--- src/rtl/fw_metadata_streamer_if.sv ---
`default_nettype none
// ============================================================================
// Module      : fw_metadata_streamer_if
// Description : Request/byte-stream bundle for the firmware metadata streamer.
//               master modport = streamer side, slave modport = requester /
//               byte-consumer side.
//   req              : one-cycle request to emit one metadata packet
//   tx_data/tx_valid : packet byte stream, held while not accepted
//   tx_ready         : consumer accepts the byte when tx_valid && tx_ready
//   busy             : packet in flight
//   done             : one-cycle pulse after the last byte is accepted
//   major/minor/patch: constant firmware version bytes
// Revision    : 1.0 - initial release
// ============================================================================
interface fw_metadata_streamer_if;
    logic       req;
    logic [7:0] tx_data;
    logic       tx_valid;
    logic       tx_ready;
    logic       busy;
    logic       done;
    logic [7:0] major;
    logic [7:0] minor;
    logic [7:0] patch;

    modport master (
        input  req, tx_ready,
        output tx_data, tx_valid, busy, done, major, minor, patch
    );

    modport slave (
        output req, tx_ready,
        input  tx_data, tx_valid, busy, done, major, minor, patch
    );
endinterface
`default_nettype wire

--- src/rtl/fw_metadata_streamer.sv ---
`default_nettype none
// ============================================================================
// Module      : fw_metadata_streamer
// Description : Emits a 12-byte firmware metadata packet per request:
//               SYNC, LEN, SEQ, major, minor, patch, BUILD_ID (4, MSB first),
//               FLAGS, CHK (XOR of bytes 0-10). One request may be queued
//               while a packet is in flight; it follows back-to-back.
//   clk   : clock, rising edge
//   reset : synchronous, active-high
//   bus   : fw_metadata_streamer_if.master (req, tx_*, busy, done, version)
// Revision    : 1.0 - initial release
// ============================================================================
module fw_metadata_streamer #(
    parameter logic [7:0]  FW_VER_MAJ   = 8'd11,
    parameter logic [7:0]  FW_VER_MIN   = 8'd0,
    parameter logic [7:0]  FW_VER_PATCH = 8'd1,
    parameter logic [31:0] BUILD_ID     = 32'h0000_0000,
    parameter logic [7:0]  FLAGS        = 8'h00,
    parameter logic [7:0]  SYNC         = 8'hA5
) (
    input  wire logic clk,
    input  wire logic reset,
    fw_metadata_streamer_if.master bus
);

    localparam logic [7:0] LEN       = 8'd10;
    localparam logic [3:0] LAST_IDX  = 4'd11;

    // Every byte except SEQ is constant, so the checksum is a constant
    // folded with the packet's SEQ value.
    localparam logic [7:0] CHK_BASE = SYNC ^ LEN ^ FW_VER_MAJ ^ FW_VER_MIN ^
                                      FW_VER_PATCH ^ BUILD_ID[31:24] ^
                                      BUILD_ID[23:16] ^ BUILD_ID[15:8] ^
                                      BUILD_ID[7:0] ^ FLAGS;

    typedef enum logic [0:0] {
        IDLE = 1'b0,
        SEND = 1'b1
    } state_t;

    state_t     state;
    logic [3:0] index;
    logic [7:0] seq;
    logic       pending;
    logic [7:0] data_q;
    logic       valid_q;
    logic       busy_q;
    logic       done_q;

    function automatic logic [7:0] pkt_byte(input logic [3:0] i, input logic [7:0] s);
        logic [7:0] b;
        case (i)
            4'd0:    b = SYNC;
            4'd1:    b = LEN;
            4'd2:    b = s;
            4'd3:    b = FW_VER_MAJ;
            4'd4:    b = FW_VER_MIN;
            4'd5:    b = FW_VER_PATCH;
            4'd6:    b = BUILD_ID[31:24];
            4'd7:    b = BUILD_ID[23:16];
            4'd8:    b = BUILD_ID[15:8];
            4'd9:    b = BUILD_ID[7:0];
            4'd10:   b = FLAGS;
            4'd11:   b = CHK_BASE ^ s;
            default: b = 8'h00;
        endcase
        return b;
    endfunction

    always_ff @(posedge clk) begin
        if (reset) begin
            state   <= IDLE;
            index   <= 4'd0;
            seq     <= 8'd0;
            pending <= 1'b0;
            data_q  <= 8'h00;
            valid_q <= 1'b0;
            busy_q  <= 1'b0;
            done_q  <= 1'b0;
        end else begin
            done_q <= 1'b0;
            case (state)
                IDLE: begin
                    if (bus.req) begin
                        state   <= SEND;
                        index   <= 4'd0;
                        valid_q <= 1'b1;
                        busy_q  <= 1'b1;
                        data_q  <= pkt_byte(4'd0, seq);
                    end
                end
                SEND: begin
                    // One-deep queue: further requests merge into the flag.
                    if (bus.req) begin
                        pending <= 1'b1;
                    end
                    if (bus.tx_ready) begin
                        if (index == LAST_IDX) begin
                            done_q  <= 1'b1;
                            seq     <= seq + 8'd1;
                            index   <= 4'd0;
                            pending <= 1'b0;
                            // A request on the final acceptance edge also
                            // counts as queued.
                            if (pending || bus.req) begin
                                data_q <= pkt_byte(4'd0, seq + 8'd1);
                            end else begin
                                state   <= IDLE;
                                valid_q <= 1'b0;
                                busy_q  <= 1'b0;
                                data_q  <= 8'h00;
                            end
                        end else begin
                            index  <= index + 4'd1;
                            data_q <= pkt_byte(index + 4'd1, seq);
                        end
                    end
                end
                default: state <= IDLE;
            endcase
        end
    end

    assign bus.tx_data  = data_q;
    assign bus.tx_valid = valid_q;
    assign bus.busy     = busy_q;
    assign bus.done     = done_q;
    assign bus.major    = FW_VER_MAJ;
    assign bus.minor    = FW_VER_MIN;
    assign bus.patch    = FW_VER_PATCH;

endmodule
`default_nettype wire

--- src/flat_wrapper.sv ---
// flat-port wrapper written by rule: the top's interface ports become plain ports
module fw_metadata_streamer_flat 
#(
    parameter logic [7:0]  FW_VER_MAJ   = 8'd11,
    parameter logic [7:0]  FW_VER_MIN   = 8'd0,
    parameter logic [7:0]  FW_VER_PATCH = 8'd1,
    parameter logic [31:0] BUILD_ID     = 32'h0000_0000,
    parameter logic [7:0]  FLAGS        = 8'h00,
    parameter logic [7:0]  SYNC         = 8'hA5
)
  (clk, reset, bus_req, bus_tx_ready, bus_tx_data, bus_tx_valid, bus_busy, bus_done, bus_major, bus_minor, bus_patch);
  fw_metadata_streamer_if bus_i ();
  input  wire logic clk;
  input  wire logic reset;
  input wire logic [$bits(bus_i.req)-1:0] bus_req;
  input wire logic [$bits(bus_i.tx_ready)-1:0] bus_tx_ready;
  output wire logic [$bits(bus_i.tx_data)-1:0] bus_tx_data;
  output wire logic [$bits(bus_i.tx_valid)-1:0] bus_tx_valid;
  output wire logic [$bits(bus_i.busy)-1:0] bus_busy;
  output wire logic [$bits(bus_i.done)-1:0] bus_done;
  output wire logic [$bits(bus_i.major)-1:0] bus_major;
  output wire logic [$bits(bus_i.minor)-1:0] bus_minor;
  output wire logic [$bits(bus_i.patch)-1:0] bus_patch;
  assign bus_i.req = bus_req;
  assign bus_i.tx_ready = bus_tx_ready;
  assign bus_tx_data = bus_i.tx_data;
  assign bus_tx_valid = bus_i.tx_valid;
  assign bus_busy = bus_i.busy;
  assign bus_done = bus_i.done;
  assign bus_major = bus_i.major;
  assign bus_minor = bus_i.minor;
  assign bus_patch = bus_i.patch;
  fw_metadata_streamer #(.FW_VER_MAJ(FW_VER_MAJ), .FW_VER_MIN(FW_VER_MIN), .FW_VER_PATCH(FW_VER_PATCH), .BUILD_ID(BUILD_ID), .FLAGS(FLAGS), .SYNC(SYNC)) u_core (.clk(clk), .reset(reset), .bus(bus_i));
endmodule
--- config.mk ---
export PLATFORM = ihp-sg13g2
export DESIGN_NAME = fw_metadata_streamer_flat
export DESIGN_NICKNAME = d
export VERILOG_FILES = /design/src/rtl/fw_metadata_streamer_if.sv /design/src/rtl/fw_metadata_streamer.sv /design/src/flat_wrapper.sv
export SDC_FILE = /design/constraint.sdc
export NUM_CORES = 1
export LEC_CHECK = 0
export BUFFER_PORTS_ARGS = -buffer_cell sg13g2_buf_1
export CORE_UTILIZATION = 25
export DETAILED_ROUTE_END_ITERATION = 7
export RECOVER_POWER = 50
export SYNTH_ARGS = -nofsm -noshare
export SYNTH_HDL_FRONTEND = slang
export SYNTH_SLANG_ARGS = --single-unit
--- constraint.sdc ---
create_clock -name clk -period 0.86 [get_ports clk]
set_input_delay 0.172 -clock clk [delete_from_list [all_inputs] [get_ports clk]]
set_output_delay 0.172 -clock clk [all_outputs]
set_load 0.02 [all_outputs]
== After elaboration in Yosys (flattened, before gate mapping) ==
Index checks and enable logic that the tools add are counted.

* Flip-flop bits (word level): 24
* Bits of input ports: 4
* Logic and storage cells: 52

* Add/sub/neg operators: 2
* Eq/ne operators: 10
* Multiplexer cells: 24
* Bitwise gates (word level): 3
* Reduce and logical (&&, ||, !) cells: 6

{| class="wikitable"
|+ Operator list
! cell !! number
|-
| case mux 8 bit (6 select lines) || 1
|-
| 2-to-1 mux 8 bit || 4
|-
| case mux 8 bit (2 select lines) || 1
|-
| 2-to-1 mux 1 bit || 12
|-
| 2-to-1 mux 4 bit || 3
|-
| adder 8 x 1 -> 8 bit (second input constant) || 1
|-
| equality test 4 x 2 -> 1 bit (second input constant) || 2
|-
| equality test 4 bit (second input constant) || 2
|-
| != test 2 bit (second input constant) || 4
|-
| case mux 4 bit (2 select lines) || 1
|-
| adder 4 x 1 -> 4 bit (second input constant) || 1
|-
| equality test 4 x 1 -> 1 bit (second input constant) || 1
|-
| equality test 4 x 3 -> 1 bit (second input constant) || 1
|-
| zero test 4 bit || 1
|-
| NOT 4 bit || 1
|-
| case mux 1 bit (2 select lines) || 2
|-
| AND reduction 4 bit || 1
|-
| AND reduction 3 bit || 1
|-
| OR reduction 3 bit || 1
|-
| NOT 1 bit || 2
|-
| AND reduction 2 bit || 1
|-
| logical OR 1 bit || 1
|}

== Depth between registers and ports, before layout ==
Gate-level depths: netlist of run 1.

* Depth in word-level cells: 6
* Depth in mapped cells: 6
* Gate-level depth less buffers: 4

== Least setup slack after synthesis of run 1 ==
Ideal clock, no wire load.

* Path type: register to register
* Start: reg u_core.index[1]
* End: reg u_core.seq[6]
* Arrival: 792 ps
* Required time: 734 ps
* Path slack: -58 ps
* Cell stages (with the launch flop): 7
* Buffers on the path: 2
* Cells stage by stage: dfrbpq_1 > buf_8 > nand3_1 > buf_4 > nor4_2 > a21o_1 > a21oi_1

* Word-level cells in the longest chain between the ends: 2

{| class="wikitable"
|+ RTL lines
! element !! line !! text
|-
| start, declared || fw_metadata_streamer.sv:42 || <nowiki>logic [3:0] index;</nowiki>
|-
| start signal, assigned || fw_metadata_streamer.sv:114 || <nowiki>index <= index + 4'd1;</nowiki>
|-
| equality test 4 bit || fw_metadata_streamer.sv:98 || <nowiki>if (index == LAST_IDX) begin</nowiki>
|-
| AND reduction 3 bit (no source line) || n/a ||
|-
| end signal, assigned || fw_metadata_streamer.sv:100 || <nowiki>seq <= seq + 8'd1;</nowiki>
|-
| end, declared || fw_metadata_streamer.sv:43 || <nowiki>logic [7:0] seq;</nowiki>
|}

No other way between the ends.
A chain may end at the register's enable or synchronous reset.

== Worst setup path in the final report of run 1 ==
* Start: reg u_core.seq[1]
* End: reg u_core.seq[6]

* Word-level cells in the longest chain between the ends: 1

{| class="wikitable"
|+ RTL lines
! element !! line
|-
| adder 8 x 1 -> 8 bit || fw_metadata_streamer.sv:100
|}

No other way between the ends.

==> results of run 1 <==
through the flow:
step,hold slack [ns],std cells,utilization,setup slack [ns]
5_1_grt,0.242,268,0.359,-0.181
3_5_place_dp,0.297,251,0.316,-0.121
6_report,0.229,268,0.359,-0.0996
3_3_place_gp,0.291,251,0.316,-0.122
2_1_floorplan,0.267,223,-,-0.0387
4_1_cts,0.224,258,0.335,-0.0853
state kept, by name (all words and copies together), names as in the netlist:
register	count
u_core.bus.tx_valid	1
u_core.state	1
u_core.bus.tx_data	8
u_core.bus.done	1
u_core.index	4
u_core.pending	1
u_core.seq	8
cell families (layout without fill, tap and decap cells):
kind of cell    after synthesis  after routing
compound gates               34             34
mux                           2              2
simple gates                 65             65
xor+xnor                      8              8
other cells                   2             48
flops                        24             24
buf+inv                      42             87
timing repair:
action / in CTS / in global routing
setup buffers: 3 / 11
endpoints found under the setup margin: 21 / 22
resized for setup: 20 / 25
pin swaps: 15 / 24
cell type report:
type,count,area [µm²],area share
multi-input cells,109,1190,0.333
tie cells,48,348,0.0974
inverters,9,49.0,0.0137
flip-flops and latches,24,1180,0.331
repair buffers,73,733,0.205
clock buffers,5,72.6,0.0203
cell usage in the layout (no fill, tap or decap), drive strengths merged, types with 3 or more instances in the layout:
cell	count
a21oi	21
nor4	6
nor2b	3
o21ai	12
inv	9
tiehi	28
xnor2	7
tielo	20
nor2	16
nor3	9
dfrbpq	24
nand3	9
nand2	10
buf	78
routing by layer:
metal | track usage | routed length [µm] | up-vias
Metal5 | 0 | 0 | -
Metal4 | 0 | 89 | 0
Metal3 | 0.0604 | 2140 | 16
Metal2 | 0.0996 | 3170 | 577
Metal1 | - | - | 732
critical path: stages (launching register included):
cell	delay (ns)
dfrbpq_1	0.19
nand4_1	0.21
nor4_2	0.24
a21o_1	0.15
a21oi_1	0.05
path summary, 6_finish.rpt:
check	startpoint	endpoint	slack, ns	cells past startpoint
worst max-delay path	u_core.seq[1]	u_core.seq[6]	-0.1	4
worst min-delay path	bus_req	u_core.index[0]	0.23	4
worst min register to register	u_core.bus.tx_data[6]	u_core.bus.tx_data[6]	0.30	2
worst max register to register	u_core.seq[1]	u_core.seq[6]	-0.1	4
power by group:
| group | total [µW] | switching (µW) | internal (µW) |
|---|---|---|---|
| Combinational | 261 | 164 | 97.0 |
| Sequential | 1560 | 12.8 | 1550 |
| Clock | 461 | 246 | 215 |
| Total | 2280 | 422 | 1860 |
==> out/metrics.cfg, run 1 <==
[clock_tree]
cts_buffers = 5
cts.clk_slew.worst_paths_ns = 0.05
cts_tree = built
clkSinkCount = 24
clock-root-buffer = buf_4
cts_max_path_buffers = 2
cts_max_level = 2
hold_buffers = 0
clock_latency_ns = 0.19

[logic_synthesis]
synth-seq-cells = 24
syn_inst = 177
yosysMostFrequentCell = buf_1
syn_avg_cell_area_um2 = 14.6
synthTopCellsByArea = dfrbpq_1, buf_1, a21oi_1
synth_top_area_frac = 0.455
yosys.area.top_type = dfrbpq_1
muxShareOfSynthArea = 0.0147
synth_xor_area_frac = 0.0449
synth_compound_area_frac = 0.121
synth-seq-area-share = 0.455
syn_area_um2 = 2590
yosys_warnings = 1
synth-simple-area-share = 0.231
synth_comb_area_leader = simple AND/OR/NAND/NOR gates
synth.distinct_cells = 30
dominantRegCellSynth = dfrbpq_1
ys_top_cells_by_count = buf_1, dfrbpq_1, a21oi_1, nor2_1, o21ai_1

[power]
leakagePower_uw = 0.410
p_per_area_nw_per_um2 = 637
peakVddDrop_uv = 4550
total_power_uw = 2280

[setup_path]
path_max_fanout = 3
cp.required_ns = 0.94
arrival_ns = 1.04
end_kind = flip-flop
critPathLaunchType = flip-flop
worstSetupPathType = flip-flop to flip-flop

[grt]
grt_pass1_wl_mm = 8.14
grt_pass1_vias = 1332
grt_max_degree = 9
antenna_found_initial = 0
grt_overflow_total = 0
gr-usage-all-layers = 0.0389

[placement]
place_area_um2 = 3140
io_buffers = 14
hpwl_mm = 4.10
place.gp.congestion = 0.482

[sta]
min_period_ns = 0.960
setup_ws_ns = -0.0996
worst_pin_slew_ns = 0.199
max_freq_ghz = 1.04
finalSetupViolCount = 18
finalSetupTns_ns = -0.841
drv_fanout = 0
relSlewSlack = 0.921
finalClockSkew_ns = 0.00311
fin_crit_sh = 1.12
rsz0062_at_grt = true
slew_viol_final = 0
hold_viol_final = 0

[outcome]
violations = negative setup slack
status = finished, violations left

[layout]
n_fill_cell = 670
syn_to_final_growth_pct = 38.4
layout.nets = 274
drive_gt1_frac = 0.220
design_area_um2 = 3580
diodes = 0

[hold_path]
hold_class = primary input to flip-flop

[routing]
wl_per_cell_um = 20.1
routed_wl_mm = 5.39
vias = 1325
ant_nets = 0
drt-pass1-iter-count = 4
drt-vias-per-instance = 4.94
drc_errors = 0
drt_iter0_markers = 32

[die]
dieArea_um2 = 18700
nWellTaps = 0
dieWidth_um = 137
start_util = 0.260
core_area_um2 = 9950
die_h_um = 137
num_rows = 26
io_pins = 39

[flow_run]
max-cap-violations = 0

No activity file was read; power rests on OpenSTA's default activity.
==> run 2, diff against run 1 <==
Settings changed: ABC_AREA from default to 1.
==> run 2 against run 1 <==
- the run still ends with negative setup slack unresolved
- global-route usage is 0.17 points higher
- sequential cell count stayed put
- sequential power hardly changed
- area after synthesis is 3.8% lower
- non-clock buffer count up 11
- critical path depth up 3
- wire length is 0.20% lower
- design area fell by 1.5%
- clock power decreased by 2%
- final cell count rose by 8.6%
- sequential share of layout area is 0.49 points higher
- worst setup slack improved by 0.027 ns
- highest routed layer unchanged
==> out/metrics.cfg, run 2 <==
[outcome]
status = finished, violations left
violations = negative setup slack

[setup_path]
cp_cell_sequence = buf_8 -> nor2_2 -> nand3_1 -> buf_2 -> nand2_1 -> a21oi_2 -> a21oi_2
r2r_end = u_core.bus.tx_data[2]
path_common_cell = a21oi_2
cp.required_ns = 0.93
reg2reg_from = u_core.index[1]
end_kind = flip-flop
reg2reg_depth = 7
cpPeakStageDelay_ns = 0.21
path_max_fanout = 3
critPathLaunchType = flip-flop
worstSetupPathType = flip-flop to flip-flop
critPathSlowestCell = dfrbpq_2
ff2ff_setup_slack_ns = -0.07
arrival_ns = 1.01

[grt]
antenna_found_initial = 0
grt_max_degree = 9
grt_overflow_total = 0
use_metal4 = 0
grt_pass1_wl_mm = 8.24
gr-max-usage-layer = Metal2
grt_pass1_vias = 1408
grtUsagemetal3 = 0.0554
gr-usage-all-layers = 0.0406
grt_use_metal2 = 0.114

[sta]
finalSetupTns_ns = -0.537
min_period_ns = 0.933
finalClockSkew_ns = 0.00311
slew_viol_final = 0
max_freq_ghz = 1.07
relSlewSlack = 0.939
fin_crit_sh = 1.08
rsz0062_at_grt = true
setup_ws_ns = -0.0728
worst_pin_slew_ns = 0.154
finalSetupViolCount = 16
hold_viol_final = 0
drv_fanout = 0

[hold_path]
hold_class = primary input to flip-flop
min_from = reset
holdPathStages = 2
hold_path_end = u_core.bus.done

[logic_synthesis]
synth_top_area_frac = 0.473
ys_top_cells_by_count = buf_1, a21oi_1, dfrbpq_1, nand2_1, nor2_1
synthTopCellsByArea = dfrbpq_1, a21oi_1, buf_1
syn_inst = 184
syn_area_um2 = 2490
yosysMostFrequentCell = buf_1
synth-seq-cells = 24
dominantRegCellSynth = dfrbpq_1
yosys.area.top_type = dfrbpq_1
synth.distinct_cells = 22
yosys_warnings = 1
synth-seq-area-share = 0.473
syn_avg_cell_area_um2 = 13.5

[clock_tree]
clock-root-buffer = buf_4
clkSinkCount = 24
cts_max_path_buffers = 2
cts_tree = built
cts_buffers = 5
cts_max_level = 2
clock_latency_ns = 0.19
cts.clk_slew.worst_paths_ns = 0.05

[layout]
utilization = 0.361
final_common_cell = buf_1
seq_area_um2 = 1180
syn_to_final_growth_pct = 41.7
layout.nets = 297
diodes = 0
multi_input_area_um2 = 1150
n_fill_cell = 663
drive_gt1_frac = 0.244
design_area_um2 = 3530
final_cell_mix = buf_1, tiehi, tielo

[die]
start_util = 0.255
num_rows = 26
dieArea_um2 = 18200
nWellTaps = 0
die_h_um = 135
io_pins = 39
dieWidth_um = 135
core_area_um2 = 9770

[power]
combPwrFrac = 0.108
p_seq_frac = 0.691
power.switching_uw = 423
p_int_uw = 1840
peakVddDrop_uv = 5240
p_per_area_nw_per_um2 = 641
clockPowerShare = 0.201
p_sw_frac = 0.187
leakagePower_uw = 0.399

[placement]
place_area_um2 = 3070
hpwl_mm = 3.83
io_buffers = 14
place_ws_ns = -0.0860
place.gp.congestion = 0.464

[routing]
drt_iter0_markers = 78
wl_per_cell_um = 18.5
drt-vias-per-instance = 4.78
vias = 1392
routed_wl_mm = 5.38
drc_errors = 0
drt-pass1-iter-count = 4
ant_nets = 0

[flow_run]
max-cap-violations = 0

-- run 2: cells by family after synthesis --
group                  count (synthesis)  synth area share
DFF                                   24             0.473
AOI/OAI and AO/OA                     36             0.134
and+or+nand+nor                       76             0.257
buffers and inverters                 46             0.131
other                                  2           0.00584
-- run 2: area by class of cell --
cell class,count,share of cell area
tie,48,0.0988
timing repair buffer,84,0.187
sequential,24,0.336
multi-input combinational,112,0.325
clock buffer,5,0.0206
inverter,18,0.0319
-- run 2: routing by layer --
metal   vias to the layer above  wire length, µm
Metal5                        -                0
Metal3                       25             1930
Metal1                      766                -
Metal4                        0              161
Metal2                      601             3300
-- run 2: timing repair --
action                     CTS  global route
hold buffers                 0             0
gates resized for setup     26            27
setup endpoints to repair   18            22
setup buffers               19             6
pin swaps                   11            13
-- run 2: critical path, delay by kind of cell (launching register included) --
kind                   cells  cell delay, ns
AO/OA/AOI/OAI              2            0.12
buffers and inverters      2            0.22
flip-flops                 1            0.21
AND/OR/NAND/NOR            3            0.26
-- run 2: worst max path at each step --
stage	to	from	depth (start not counted)	slack [ns]
3_5_place_dp	u_core.index[3]	bus_tx_ready	8	-0.09
6_report	u_core.bus.tx_data[2]	u_core.index[1]	7	-0.07
4_1_cts	u_core.bus.tx_data[7]	u_core.index[2]	7	-0.02
5_1_grt	u_core.seq[6]	u_core.index[1]	7	-0.15
2_1_floorplan	u_core.seq[3]	u_core.index[0]	9	-0.04
3_3_place_gp	u_core.seq[3]	u_core.index[1]	8	-0.07
-- run 2: per-stage QoR --
step           std cells  hold slack [ns]  total power, µW
6_report             291            0.170             2260
5_1_grt              291            0.176             2350
3_5_place_dp         265            0.293             1780
3_3_place_gp         265            0.293             1780
4_1_cts              287            0.167             2250
2_1_floorplan        230            0.231             1740
-- run 2: power by group through the flow --
stage	registers [µW]	logic, µW	clock network (µW)
floorplan	1590	147	0
global placement	1580	199	0
detailed placement	1580	200	0
CTS	1560	217	473
global route	1560	272	520
finish	1560	245	454
